**src/rtl/io_bus_pkg.sv**
```systemverilog
// io_bus_pkg
//  Shared definitions for the IO bus arbiter slice: arbiter FSM state encoding,
//  the default read data returned when a target never answers, and the
//  memory-mapped IO register addresses that sit behind the shared port.
package io_bus_pkg;

  typedef enum logic [1:0] {
    IDLE  = 2'd0,
    BUSY  = 2'd1,
    DRAIN = 2'd2
  } state_t;

  // Read data handed back to a requester whose transaction was forced to
  // complete because the target never raised ready.
  localparam logic [31:0] TIMEOUT_DATA_DEF = 32'hDEADBEEF;

  // IO register map behind the shared port.
  localparam logic [27:0] ADDR_SPART_DATA = 28'h8000000;
  localparam logic [27:0] ADDR_SPART_STAT = 28'h8000001;
  localparam logic [27:0] ADDR_DVI_START  = 28'h8000004;
  localparam logic [27:0] ADDR_DVI_ON     = 28'h8000005;
  localparam logic [27:0] ADDR_TICK       = 28'h8000006;

endpackage

```
**src/rtl/io_rr_arb2.sv**
```systemverilog
// io_rr_arb2
//  Two-way round-robin picker. Purely combinational; the caller owns the
//  "last granted" state and decides when the pick is actually taken.
// Ports
//  req    in   2  request vector, bit N = requester N
//  last   in   1  requester granted most recently
//  grant  out  1  chosen requester (only meaningful when any=1)
//  any    out  1  at least one request present
module io_rr_arb2 (
  input  logic [1:0] req,
  input  logic       last,
  output logic       grant,
  output logic       any
);

  always_comb begin
    any   = |req;
    grant = 1'b0;
    case (req)
      2'b01:   grant = 1'b0;
      2'b10:   grant = 1'b1;
      // Contention: hand the port to whoever did not have it last.
      2'b11:   grant = ~last;
      default: grant = 1'b0;
    endcase
  end

endmodule

```
**src/rtl/io_bus_arbiter.sv**
```systemverilog
// io_bus_arbiter
//  Shares the single IO memory-mapped port between the CPU D-cache IO port
//  (requester 0) and the debug/boot-loader master (requester 1). One
//  transaction at a time, round-robin on contention, with a watchdog that
//  forces completion when a target never answers so the CPU cannot hang.
//  Each transaction walks IDLE -> BUSY -> DRAIN -> IDLE.
// Ports
//  clk, rst                  clock, synchronous active-high reset
//  sN_valid/rw/addr/data_wr  request from requester N (held until sN_ready)
//  sN_data_rd, sN_ready      completion pulse and read data (0 when not ready)
//  m_valid/rw/addr/data_wr   request driven to the IO port (0 when idle)
//  m_data_rd, m_ready        response from the IO port
//  grant_id                  current or last granted requester
//  timeout_err               one-cycle pulse on a forced completion
//  err_addr                  address of the last timed-out transaction
module io_bus_arbiter
  import io_bus_pkg::*;
#(
  parameter int                ADDR_W       = 28,
  parameter int                DATA_W       = 32,
  parameter int                TIMEOUT_CYC  = 1024,
  parameter logic [DATA_W-1:0] TIMEOUT_DATA = TIMEOUT_DATA_DEF
) (
  input  logic              clk,
  input  logic              rst,
  input  logic              s0_valid,
  input  logic              s0_rw,
  input  logic [ADDR_W-1:0] s0_addr,
  input  logic [DATA_W-1:0] s0_data_wr,
  output logic [DATA_W-1:0] s0_data_rd,
  output logic              s0_ready,
  input  logic              s1_valid,
  input  logic              s1_rw,
  input  logic [ADDR_W-1:0] s1_addr,
  input  logic [DATA_W-1:0] s1_data_wr,
  output logic [DATA_W-1:0] s1_data_rd,
  output logic              s1_ready,
  output logic              m_valid,
  output logic              m_rw,
  output logic [ADDR_W-1:0] m_addr,
  output logic [DATA_W-1:0] m_data_wr,
  input  logic [DATA_W-1:0] m_data_rd,
  input  logic              m_ready,
  output logic              grant_id,
  output logic              timeout_err,
  output logic [ADDR_W-1:0] err_addr
);

  // One extra bit over what TIMEOUT_CYC-1 needs, so the compare value always
  // fits and the counter can never wrap before it is reached.
  localparam int              WD_W    = $clog2(TIMEOUT_CYC) + 1;
  localparam logic [WD_W-1:0] WD_LAST = WD_W'(TIMEOUT_CYC - 1);

  state_t              state, state_n;
  logic                grant_q;
  logic                rr_last;
  logic [WD_W-1:0]     wdog;
  logic [DATA_W-1:0]   rd_data_q;
  logic                timeout_q;
  logic [ADDR_W-1:0]   err_addr_q;

  logic                pick;
  logic                any_req;
  logic                sel_rw;
  logic [ADDR_W-1:0]   sel_addr;
  logic [DATA_W-1:0]   sel_data_wr;
  logic                wd_hit;
  logic                active;
  logic                done;

  io_rr_arb2 u_rr (
    .req   ({s1_valid, s0_valid}),
    .last  (rr_last),
    .grant (pick),
    .any   (any_req)
  );

  assign sel_rw      = grant_q ? s1_rw      : s0_rw;
  assign sel_addr    = grant_q ? s1_addr    : s0_addr;
  assign sel_data_wr = grant_q ? s1_data_wr : s0_data_wr;

  // A ready arriving on the last allowed cycle takes priority over the timeout.
  assign wd_hit = (state == BUSY) && !m_ready && (wdog == WD_LAST);

  always_ff @(posedge clk) begin
    if (rst) state <= IDLE;
    else     state <= state_n;
  end

  always_comb begin
    state_n = state;
    case (state)
      IDLE:    if (any_req) state_n = BUSY;
      BUSY:    if (m_ready || wd_hit) state_n = DRAIN;
      DRAIN:   state_n = IDLE;
      default: state_n = IDLE;
    endcase
  end

  // rr_last resets to 1 so the very first contention after reset goes to s0,
  // while the visible grant_id still resets to 0.
  always_ff @(posedge clk) begin
    if (rst) begin
      grant_q    <= 1'b0;
      rr_last    <= 1'b1;
      wdog       <= '0;
      rd_data_q  <= '0;
      timeout_q  <= 1'b0;
      err_addr_q <= '0;
    end else begin
      timeout_q <= 1'b0;
      case (state)
        IDLE: begin
          if (any_req) begin
            grant_q <= pick;
            rr_last <= pick;
            wdog    <= '0;
          end
        end
        BUSY: begin
          if (m_ready) begin
            rd_data_q <= sel_rw ? '0 : m_data_rd;
          end else if (wd_hit) begin
            rd_data_q  <= TIMEOUT_DATA;
            timeout_q  <= 1'b1;
            err_addr_q <= sel_addr;
          end else begin
            wdog <= wdog + WD_W'(1);
          end
        end
        default: ;
      endcase
    end
  end

  // In DRAIN the request stays visible so a target that toggles ready on
  // valid&ready falls back to not-ready; after a timeout it is withdrawn.
  always_comb begin
    active      = (state != IDLE);
    done        = (state == DRAIN);
    m_valid     = (state == BUSY) || (done && !timeout_q);
    m_rw        = active & sel_rw;
    m_addr      = active ? sel_addr    : '0;
    m_data_wr   = active ? sel_data_wr : '0;
    s0_ready    = done & ~grant_q;
    s1_ready    = done &  grant_q;
    s0_data_rd  = s0_ready ? rd_data_q : '0;
    s1_data_rd  = s1_ready ? rd_data_q : '0;
    grant_id    = grant_q;
    timeout_err = timeout_q;
    err_addr    = err_addr_q;
  end

endmodule
```
**config.mk**
```make
export PLATFORM = asap7
export DESIGN_NAME = io_bus_arbiter
export DESIGN_NICKNAME = d
export VERILOG_FILES = /design/src/rtl/io_bus_pkg.sv /design/src/rtl/io_rr_arb2.sv /design/src/rtl/io_bus_arbiter.sv
export SDC_FILE = /design/constraint.sdc
export NUM_CORES = 1
export LEC_CHECK = 0
export CELL_PAD_IN_SITES_DETAIL_PLACEMENT = 1
export CELL_PAD_IN_SITES_GLOBAL_PLACEMENT = 1
export CORE_ASPECT_RATIO = 1.1
export CORE_MARGIN = 3
export CORE_UTILIZATION = 41
export CORNER = TC
export CTS_BUF_LIST = BUFx16f_ASAP7_75t_R
export CTS_CLUSTER_SIZE = 14
export DETAILED_ROUTE_END_ITERATION = 16
export DONT_BUFFER_PORTS = 1
export GPL_ROUTABILITY_DRIVEN = 0
export PLACE_DENSITY_LB_ADDON = 0.1
export SYNTH_ARGS = -nofsm -noshare
export SYNTH_HDL_FRONTEND = slang
export SYNTH_HIERARCHICAL = 1
export SYNTH_MINIMUM_KEEP_SIZE = 0
export SYNTH_SLANG_ARGS = --single-unit
```
**constraint.sdc**
```tcl
# times in ps, capacitances in fF
create_clock -name clk -period 255 [get_ports clk]
set_input_delay 12.75 -clock clk [delete_from_list [all_inputs] [get_ports clk]]
set_output_delay 12.75 -clock clk [all_outputs]
set_load 1 [all_outputs]
```
[Yosys cells after proc, flatten, opt, wreduce, memory -nomap -nowiden]
Cells that the tools add are included.
Operators by class
  equal/unequal tests: 9
  reductions and logical operators: 18
  multiplexer cells: 19
  bitwise gates (word level): 7
  $add $sub $neg: 1
Operators with widths (number)
  two-way mux 32 bit: 7
  two-way mux 28 bit: 2
  two-way mux 11 bit: 3
  case mux 11 bit (2 select lines): 1
  adder 11 x 1 -> 11 bit (second input constant): 1
  equality test 11 x 10 -> 1 bit (second input constant): 1
  inequality test 2 bit (second input constant): 4
  equality test 2 bit (second input constant): 3
  AND reduction 2 bit: 3
  nonzero test 2 bit: 3
  two-way mux 2 bit: 2
  NOT 1 bit: 4
  case mux 2 bit (2 select lines): 1
  AND reduction 4 bit: 1
  AND 1 bit: 3
  logical AND 1 bit: 3
  AND reduction 3 bit: 1
  OR reduction 3 bit: 1
  equality test 2 x 1 -> 1 bit (second input constant): 1
  logical NOT 1 bit: 2
  logical NOT 2 bit: 1
  logical OR 1 bit: 2
  two-way mux 1 bit: 2
  case mux 1 bit (2 select lines): 1
  OR reduction 2 bit: 1
Storage, ports and cells
  word-level logic and storage cells: 61
  input port bits: 159
  flip-flop bits (word level): 76
  output and inout port bits: 158

[Logic depth before layout (Yosys ltp)]
Gate-level depths: netlist of run 1.
  word-level depth: 6
  depth in mapped cells: 8
  mapped depth without buffers: 6

[By module]
The synthesis of run 1 kept the hierarchy.
Modules (own cells, without submodules)
  io_bus_arbiter: instances 1, sequential area each 22.162 um^2, area an instance 70.830 um^2, cells an instance 643
  io_rr_arb2: instances 1, sequential area each 0.000 um^2, area an instance 0.262 um^2, cells an instance 3

[Worst setup path after synthesis of run 1]
OpenSTA, ideal clock, no wires.
  kind: reg-to-reg
  start point: reg wdog[1]
  end point: reg rd_data_q[18]
  library setup time: 20.1 ps
  arrival: 252.6 ps
  setup slack: -17.7 ps
  clock period less this slack: 272.7 ps
  data required time: 234.9 ps
  buffers on the path: 1
  stages on the path, launching flop included: 6
  path through: DFFHQNx1 > OR5x2 > OR2x6 > OAI21x1 > BUFx3 > OA211x2
On the way
  longest elaborated chain between the ends: 4
RTL lines
  start: declaration: line io_bus_arbiter.sv:57  | logic [WD_W-1:0] wdog;
  start signal: assignment: line io_bus_arbiter.sv:128  | wdog <= wdog + WD_W'(1);
  equality test 11 x 10 -> 1 bit: line io_bus_arbiter.sv:83  | assign wd_hit = (state == BUSY) && !m_ready && (wdog == WD_LAST);
  logical AND 1 bit: line io_bus_arbiter.sv:83
  nonzero test 2 bit (no source line)
  AND reduction 2 bit (no source line)
  end signal: assignment: line io_bus_arbiter.sv:122  | rd_data_q <= sel_rw ? '0 : m_data_rd;
  end: declaration: line io_bus_arbiter.sv:58  | logic [DATA_W-1:0] rd_data_q;
No other way between the ends.
A chain may end at the register's enable or synchronous reset.

[Worst setup path after layout of run 1]
  start point: reg state[0]
  end point: out s0_data_rd[7]
On the way
  longest elaborated chain between the ends: 3
RTL lines
  start: declaration: line io_bus_arbiter.sv:54  | state_t state, state_n;
  start signal: assignment: line io_bus_arbiter.sv:87  | else state <= state_n;
  equality test 2 bit: line io_bus_arbiter.sv:140  | done = (state == DRAIN);
  AND 1 bit: line io_bus_arbiter.sv:145  | s0_ready = done & ~grant_q;
  two-way mux 32 bit: line io_bus_arbiter.sv:147  | s0_data_rd = s0_ready ? rd_data_q : '0;
  end: declaration: line io_bus_arbiter.sv:30  | output logic [DATA_W-1:0] s0_data_rd,
No other way between the ends.

==> results of run 1 <==
## flip-flops by register name, indices dropped and copies added, names as in the netlist
signal       cells
timeout_err      1
rd_data_q       32
rr_last          1
wdog            11
grant_id         1
state            2
err_addr        28
## cell families (layout without fill, tap and decap cells)
logic type                after synthesis  in the layout  share of synthesized area (%)
DFF                                    76             76                           31.2
xor gates and xnor gates                2              2                          0.451
and+or+nand+nor                       242            242                           30.4
buffers and inverters                 127            155                           10.5
AOI/OAI and AO/OA                     199            199                           27.5
## worst register-to-register path: cells and delay by family, from the launching register on
kind / cells / stage delay [ps]
xor+xnor: 1 / 35
simple gates: 4 / 154
flops: 1 / 53
## metal layers
layer | share of wire (%) | wire [um]
M5 | 13 | 340
M6 | 0 | 0
M7 | 0 | 0
M2 | 30 | 800
M3 | 37 | 985
M4 | 21 | 562
## cell usage after synthesis, drive strengths merged (2+ instances only)
cell type / number / area share (%)
AO21: 120 / 15
NOR2: 76 / 9.4
AND3: 6 / 0.74
OA21: 13 / 1.9
INV: 71 / 4.4
AND4: 9 / 1.3
OR2: 5 / 0.78
OR5: 2 / 0.37
BUF: 56 / 6.1
OAI21: 5 / 0.82
AOI21: 4 / 0.66
OR3: 10 / 1.2
OA211: 56 / 9.2
AND2: 128 / 16
DFFHQN: 76 / 31
AND5: 2 / 0.33
NAND2: 3 / 0.37
## where the power goes
group	internal, uW	leakage (uW)	switching, uW	total, uW
clock network	249	0.00499	152	401
logic	138	0.0612	115	253
registers	375	0.0168	14.4	389
total	762	0.0830	282	1040
## layout make-up
cell class	instances	area, um^2	area share [%]
Sequential cell	76	22.2	26.8
Multi-Input combinational cell	443	42.7	51.6
Inverter	71	3.16	3.83
Timing Repair Buffer	69	8.50	10.3
Clock buffer	9	2.89	3.49
Tap cell	100	2.92	3.53
Clock inverter	6	0.394	0.476
## how the worst max path moves through the flow
stage                                     start                         end  depth (start not counted)
after global placement     wdog[2]$_SDFFE_PP0P_        wdog[9]$_SDFFE_PP0P_                          5
after detailed placement   wdog[2]$_SDFFE_PP0P_        wdog[9]$_SDFFE_PP0P_                          5
final                     state[0]$_SDFFE_PP0P_               s0_data_rd[7]                          5
after CTS                 grant_id$_SDFFE_PP0P_               s1_data_rd[8]                          4
after global routing      state[0]$_SDFFE_PP0P_               s0_data_rd[7]                          5
after floorplan            wdog[3]$_SDFFE_PP0P_  rd_data_q[10]$_SDFFE_PP0P_                          5
## per-stage QoR
step	setup TNS [ps]	cell area, um^2	utilization (%)
floorplan	-442	71.5	-
global placement	-6.31	73.9	43.7
detailed placement	-61.1	73.9	43.7
CTS	-598	80.2	47.4
global route	-1253	82.7	48.9
finish	-396	82.7	48.9
## timing repair
action | 4_1_cts | 5_1_grt
hold endpoints to repair | 10 | 0
pin swaps | 7 | 5
setup buffers | 9 | 9
hold buffers | 11 | 0
cloned | 3 | 3
resized for setup | 23 | 27
endpoints found under the setup margin | 128 | 169
==> flow_metrics.py, run 1 <==
metrics = {
    "cells_and_area": {
        "layout.nets": 829,
        "n_antenna_cell": 0,
        "final_layout_size_suffix_gt1_share_pct": 46.1,
        "nFillCells": 1174,
        "layout_common_cells": "126 x AND2x2, 119 x AO21x1, 75 x DFFHQNx1, 69 x INVx1, 65 x NOR2x1",
        "areaGrowthSynthToFinish_pct": 16.3,
        "post_layout_nonfiller_instances": 774,
        "final_common_cell": "AND2x2",
    },
    "setup_path": {
        "r2r-start": "wdog[2]$_SDFFE_PP0P_",
        "cp.arrival_ps": 250,
        "crit_chain": "INVx1 > BUFx3 > OR3x2 > BUFx10 > NOR2x1",
        "r2r_end": "wdog[9]$_SDFFE_PP0P_",
        "ff2ff_path_depth": 5,
        "rrSetupSlack_ps": 2,
        "cp_max_fo": 12,
        "critPathKind": "reg -> out",
        "setup.worst_path.end_class": "output port",
        "slowest_stage": "DFFHQNx1",
        "worstSetupStartpointType": "flip-flop",
        "cp_top_family": "buffers and inverters",
        "crit_buf_inv": 3,
        "slowest_delay_ps": 59,
        "cp.required_ps": 242,
    },
    "pwr": {
        "finalPower_uw": 1040,
        "p_leak_uw": 0.0830,
        "ir_drop_mv": 3.81,
        "power_density_nw_per_um2": 12600,
    },
    "yosys": {
        "synth.distinct_cells": 27,
        "synthCells": 646,
        "synth_seq_cells": 76,
        "syn-num-nets": 805,
        "avgSynthCellArea_um2": 0.110,
        "synth-seq-area-share_pct": 31.2,
        "async_flop_share_pct": 0,
        "synth_ff_type": "DFFHQNx1",
        "synth_area_um2": 71.1,
        "yosysWarnings": 33,
    },
    "detailed_routing": {
        "first_pass_iters": 4,
        "drt_wl_total_um": 2690,
        "detail_route.iter0.violations": 179,
        "wl_per_cell_um": 3.47,
        "viasPerCell": 7.42,
        "vias": 5740,
        "drc": 0,
        "route.antenna.remaining_nets": 0,
    },
    "timing": {
        "fin_skew_ps": 3.64,
        "hold_ws_ps": 2.05,
        "hold_viol_final": 0,
        "setup_viol": 99,
        "timing.final.ws_setup_ps": -8.03,
        "rsz0062_at_grt": "yes",
        "post-route-period-util_pct": 103,
        "fmax_ghz": 3.80,
        "slew_viol_final": 0,
        "slew_headroom_pct": 66.8,
        "tightest_slew_ps": 106,
        "fin_crit_ps": 263,
    },
    "clock_network": {
        "root_buffer": "BUFx16f",
        "cts.path.max_buffers": 2,
        "cts_buffers": 9,
        "clkLatencyLatePin_ps": 47,
        "cts_sinks": 76,
        "cts_tree": "built",
        "clk_pin_slew_ps": 11,
        "htreeDepth": 3,
    },
    "hold_path": {
        "hold_end": "err_addr[10]$_SDFFE_PP0P_",
        "hold_path_class": "in -> reg",
        "min_from": "s1_addr[10]",
        "min_path_cells": 2,
    },
    "run": {
        "cap_violations": 0,
    },
    "placement": {
        "portBuffers": 0,
        "dp_cells": 725,
        "place_hpwl_um": 2180,
        "place_ws_ps": -11.2,
    },
    "floorplanning": {
        "io_pins": 317,
        "row_count": 50,
        "dieArea_um2": 368,
        "die_h_um": 19.8,
        "start_util_pct": 42.0,
        "core_um2": 169,
        "die_w_um": 18.6,
    },
    "global_route": {
        "gr-max-usage-layer": "M2",
        "grtUsageTotal_pct": 8.24,
        "grt_pass1_vias": 5674,
        "use_m4_pct": 9.26,
        "grt_use_m2_pct": 13.4,
        "grt_pass1_wl_um": 3690,
        "grtUsagem3_pct": 13.1,
        "grt_max_degree": 55,
        "overflow": 0,
    },
    "run_status": {
        "violations": "setup timing",
        "status": "finished with violations",
    },
}
Power figures use the tool's default switching activity.
==> inputs of run 2 (changes only) <==
--- a/config.mk
+++ b/config.mk
@@ -9,7 +9,7 @@
 export CELL_PAD_IN_SITES_GLOBAL_PLACEMENT = 1
 export CORE_ASPECT_RATIO = 1.1
 export CORE_MARGIN = 3
-export CORE_UTILIZATION = 41
+export CORE_UTILIZATION = 45
 export CORNER = TC
 export CTS_BUF_LIST = BUFx16f_ASAP7_75t_R
 export CTS_CLUSTER_SIZE = 14
==> constraint.sdc (replaced) <==
# times in ps, capacitances in fF
create_clock -name clk -period 263 [get_ports clk]
set_input_delay 13.15 -clock clk [delete_from_list [all_inputs] [get_ports clk]]
set_output_delay 13.15 -clock clk [all_outputs]
set_load 1 [all_outputs]
==> run 2 against run 1 <==
  * The run still ends with setup timing unresolved
  * Global-route usage increased by 0.85 points
  * Final cell count up 0.52%
  * Sequential power fell by 2%
  * Clock skew rose by 0.50 ps
  * Design area increased by 3.2%
  * Power fell by 0.84%
  * Hold slack improved by 0.57 ps
  * Wire length up 5.9%
  * Register-to-register slack better by 2 ps
  * Count of clock-buffer cells in the layout unchanged
  * Non-clock buffer count is 8 higher
==> flow_metrics.py, run 2 (synthesis gave the netlist of run 1 again) <==
metrics = {
    "detailed_routing": {
        "detail_route.iter0.violations": 165,
        "vias": 5937,
        "route.antenna.remaining_nets": 0,
        "drt_wl_total_um": 2850,
        "viasPerCell": 7.63,
        "wl_per_cell_um": 3.66,
        "drc": 0,
        "first_pass_iters": 4,
    },
    "cells_and_area": {
        "largest_register_ffs": 32,
        "areaGrowthSynthToFinish_pct": 20.0,
        "n_antenna_cell": 0,
        "multi_input_area_um2": 44.3,
        "nFillCells": 1081,
        "final_layout_size_suffix_gt1_share_pct": 50.6,
        "largest_register": "rd_data_q",
        "layout_common_cells": "119 x AO21x1, 117 x AND2x2, 75 x DFFHQNx1, 67 x INVx1, 56 x OA211x2",
        "layout.nets": 838,
        "regArea_um2": 22.2,
        "final_common_cell": "AO21x1",
    },
    "timing": {
        "hold_viol_final": 0,
        "slew_headroom_pct": 70.2,
        "timing.final.ws_setup_ps": -10.7,
        "setup_viol": 101,
        "rsz0062_at_grt": "yes",
        "tightest_slew_ps": 95.4,
        "slew_viol_final": 0,
        "hold_ws_ps": 2.62,
        "post-route-period-util_pct": 104,
        "fin_crit_ps": 274,
        "fmax_ghz": 3.65,
        "fin_skew_ps": 4.14,
    },
    "clock_network": {
        "clk_pin_slew_ps": 12,
        "cts_sinks": 76,
        "clkLatencyLatePin_ps": 48,
        "htreeDepth": 3,
        "cts.path.max_buffers": 2,
        "cts_buffers": 9,
        "root_buffer": "BUFx16f",
        "cts_tree": "built",
    },
    "setup_path": {
        "critPathKind": "reg -> out",
        "worstSetupStartpointType": "flip-flop",
        "cp_max_fo": 9,
        "setup.worst_path.end_class": "output port",
        "cp.required_ps": 250,
        "cp.arrival_ps": 261,
    },
    "floorplanning": {
        "io_pins": 317,
        "die_w_um": 18.0,
        "dieArea_um2": 345,
        "core_um2": 151,
        "die_h_um": 19.2,
        "start_util_pct": 46.9,
        "row_count": 47,
    },
    "global_route": {
        "grt_pass1_vias": 5816,
        "overflow": 0,
        "grt_max_degree": 61,
        "grtUsageTotal_pct": 9.09,
        "grt_pass1_wl_um": 3780,
    },
    "placement": {
        "place_hpwl_um": 2180,
        "portBuffers": 0,
    },
    "pwr": {
        "finalPower_uw": 1030,
        "p_leak_uw": 0.0869,
        "ir_drop_mv": 4.77,
        "power_density_nw_per_um2": 12100,
    },
    "run_status": {
        "violations": "setup timing",
        "status": "finished with violations",
    },
    "run": {
        "cap_violations": 0,
    },
    "hold_path": {
        "hold_path_class": "in -> reg",
    },
}
[run 2: changes by cell type in the layout (fill, tap and decap cells not counted), moves of 3 or more]
cell / change
INVx2: +3
BUFx2: +12
AND2x2: -9
BUFx3: -12
INVx3: -3
AND2x4: +9
NOR2x1: -26
BUFx6f: +6
NOR2x2: +26
INVx5: +3
[run 2: cell type report]
| class | count | share of cell area, % |
|---|---|---|
| repair inverters | 1 | 0.120 |
| clock buffers | 9 | 3.38 |
| clock inverters | 7 | 0.615 |
| well taps | 94 | 3.21 |
| repair buffers | 77 | 11.0 |
| inverters | 71 | 3.81 |
| flip-flops and latches | 76 | 26.0 |
| multi-input cells | 443 | 51.9 |
[run 2: timing repair]
item / in CTS / in global routing
setup buffers: 4 / 7
hold buffers: 21 / 2
gates cloned: 5 / 8
endpoints found under the setup margin: 129 / 185
endpoints found under the hold margin: 20 / 2
gates resized for setup: 53 / 58
pin swaps: 0 / 15
[run 2: routing by layer]
| metal | part of all wire, % | track usage, % | wire length [um] | vias up |
|---|---|---|---|---|
| M1 | - | - | - | 2186 |
| M2 | 27 | 13.8 | 780 | 3059 |
| M3 | 38 | 14.5 | 1080 | 487 |
| M4 | 21 | 10.2 | 601 | 185 |
| M5 | 14 | 7.68 | 390 | 10 |
| M6 | 0 | 0 | 0 | 10 |
| M7 | 0 | 0 | 0 | - |
[run 2: worst paths after layout]
path	startpoint	end	slack [ps]	cells past startpoint
max	grant_id$_SDFFE_PP0P_	s1_data_rd[28]	-11	5
min	s1_addr[26]	err_addr[26]$_SDFFE_PP0P_	3	2
max reg2reg	wdog[9]$_SDFFE_PP0P_	rd_data_q[23]$_SDFFE_PP0P_	3	5
min reg2reg	wdog[7]$_SDFFE_PP0P_	wdog[7]$_SDFFE_PP0P_	70	2
[run 2: per-stage QoR]
stage	util, %	std cells	area [um^2]	setup slack, ps	setup TNS (ps)
after CTS	53.5	761	81.0	-11.7	-340
after detailed placement	48.2	715	73.0	0.781	0
final	56.3	778	85.3	-10.7	-437
after global placement	48.2	715	73.0	3.09	0
after global routing	56.3	778	85.3	-17.7	-1503
after floorplan	-	646	71.1	-7.70	-170
[run 2: worst max-delay path, cell delays in order, from the launching register on]
cell and delay [ps]:
DFFHQNx2 64, BUFx6f 25, BUFx12f 17, OR3x2 47, BUFx16f 31, NOR2x1 20
[run 2: report_power, final]
group,internal [uW],switching [uW]
clock network,245,157
logic,135,118
registers,363,16.6
==> inputs of run 3 (changes only) <==
--- a/config.mk
+++ b/config.mk
@@ -17,6 +17,8 @@
 export DONT_BUFFER_PORTS = 1
 export GPL_ROUTABILITY_DRIVEN = 0
 export PLACE_DENSITY_LB_ADDON = 0.1
+export RECOVER_POWER = 100
+export REMOVE_ABC_BUFFERS = 1
 export SYNTH_ARGS = -nofsm -noshare
 export SYNTH_HDL_FRONTEND = slang
 export SYNTH_HIERARCHICAL = 1
==> run 3 against run 2 <==
  * Die area stayed put
  * Clock power increased by 19%
  * Sequential power about the same
  * Clock skew shrank 0.24 ps
  * The flow still finishes with violations (setup timing)
  * Wire length shrank 4.7%
  * Global-route usage down 0.29 points
  * First-iteration DRC count is 24% lower
  * Worst setup slack got worse by 4.2 ps
==> flow_metrics.py, run 3 (synthesis gave the netlist of run 1 again) <==
metrics = {
    "global_route": {
        "grt_max_degree": 63,
        "grt_pass1_wl_um": 3680,
        "grt_pass1_vias": 5612,
        "grtUsageTotal_pct": 8.80,
        "overflow": 0,
    },
    "setup_path": {
        "cp_max_fo": 39,
        "cp.arrival_ps": 265,
        "worstSetupStartpointType": "flip-flop",
        "critPathKind": "reg -> out",
        "setup.worst_path.end_class": "output port",
        "cp.required_ps": 250,
    },
    "placement": {
        "place_hpwl_um": 2140,
        "place_ws_ps": 4.36,
        "portBuffers": 0,
        "dpl_cell_area_um2": 73.5,
    },
    "timing": {
        "slew_headroom_pct": 67.3,
        "timing.final.ws_setup_ps": -15.0,
        "post-route-period-util_pct": 106,
        "tns_ps": -918,
        "fmax_ghz": 3.60,
        "fin_crit_ps": 278,
        "tightest_slew_ps": 105,
        "fin_skew_ps": 3.90,
        "hold_viol_final": 0,
        "rsz0062_at_grt": "yes",
        "slew_viol_final": 0,
        "setup_viol": 93,
    },
    "detailed_routing": {
        "detail_route.iter0.violations": 125,
        "wl_m2_um": 775,
        "route.m4.wl_um": 613,
        "route.antenna.remaining_nets": 0,
        "first_pass_iters": 3,
        "wl_per_cell_um": 3.49,
        "viasPerCell": 7.46,
        "route.m3.wl_um": 985,
        "vias": 5795,
        "drt_wl_total_um": 2710,
        "drc": 0,
    },
    "cells_and_area": {
        "final_layout_size_suffix_gt1_share_pct": 49.5,
        "final_common_cell": "AO21x1",
        "layout.nets": 837,
        "layout_common_cells": "120 x AO21x1, 119 x AND2x2, 75 x DFFHQNx1, 67 x INVx1, 56 x OA211x2",
        "stdcell_area_um2": 84.6,
        "fin_util_pct": 55.9,
        "largest_register_ffs": 32,
        "areaGrowthSynthToFinish_pct": 19.0,
        "largest_register": "rd_data_q",
        "n_antenna_cell": 0,
    },
    "run_status": {
        "status": "finished with violations",
        "violations": "setup timing",
    },
    "floorplanning": {
        "die_h_um": 19.2,
        "dieArea_um2": 345,
        "start_util_pct": 46.9,
        "row_count": 47,
        "core_um2": 151,
        "io_pins": 317,
        "die_w_um": 18.0,
    },
    "pwr": {
        "p_leak_uw": 0.0852,
        "ir_drop_mv": 4.37,
        "power_density_nw_per_um2": 13000,
    },
    "clock_network": {
        "cts_tree": "built",
        "htreeDepth": 3,
        "root_buffer": "BUFx16f",
        "clk_pin_slew_ps": 12,
        "cts_sinks": 76,
        "cts_buffers": 9,
        "cts.path.max_buffers": 2,
        "clkLatencyLatePin_ps": 47,
    },
    "run": {
        "cap_violations": 0,
    },
    "hold_path": {
        "hold_path_class": "in -> reg",
    },
}
## run 3: final timing paths
check,start,to,cells past startpoint,slack (ps)
worst max register to register,wdog[3]$_SDFFE_PP0P_,wdog[9]$_SDFFE_PP0P_,5,2
worst max-delay path,grant_id$_SDFFE_PP0P_,m_addr[19],5,-15
worst min register to register,wdog[7]$_SDFFE_PP0P_,wdog[7]$_SDFFE_PP0P_,2,70
worst min-delay path,s1_addr[22],err_addr[22]$_SDFFE_PP0P_,2,2
## run 3: metal layers
metal / vias to the layer above / part of all wire (%) / GRT usage [%]
M1: 2184 / - / -
M2: 2966 / 29 / 14.2
M3: 463 / 36 / 13.5
M4: 166 / 23 / 10.1
M5: 8 / 12 / 6.88
M6: 8 / 0 / 0
M7: - / 0 / 0
## run 3: power breakdown
part	internal (uW)	switching, uW	leakage (uW)	total, uW
Clock	320	160	0.00657	480
Sequential	363	15.8	0.0168	379
Combinational	128	112	0.0619	240
Total	810	288	0.0852	1100
## run 3: worst max-delay path, cell delays in order (launching register included)
cell and delay, ps:
DFFHQNx2 66, BUFx12f 25, BUFx6f 28, AND2x2 34, AO21x1 25, AND2x2 23
## run 3: cell type report
cell class | count | area, um^2
fillers | 1122 | 66.8
inverters | 71 | 3.27
repair buffers | 77 | 8.47
clock inverters | 4 | 0.365
clock buffers | 12 | 3.85
well taps | 94 | 2.74
flip-flops and latches | 76 | 22.2
multi-input cells | 443 | 43.7
## run 3: through the flow
stage | total power (uW) | instances | hold slack [ps]
6_report | 1100 | 777 | 1.92
5_1_grt | 1130 | 777 | 0.0138
4_1_cts | 1090 | 759 | 0.122
3_5_place_dp | 597 | 716 | 20.6
3_3_place_gp | 595 | 716 | 19.8
2_1_floorplan | 555 | 590 | 18.9
## run 3: repair_timing
action,CTS,global route
hold buffers,19,8
hold endpoints to repair,12,8
cloned,5,4
pin swaps,1,16
setup endpoints to repair,93,144
gates resized for setup,42,34
setup buffers,3,6
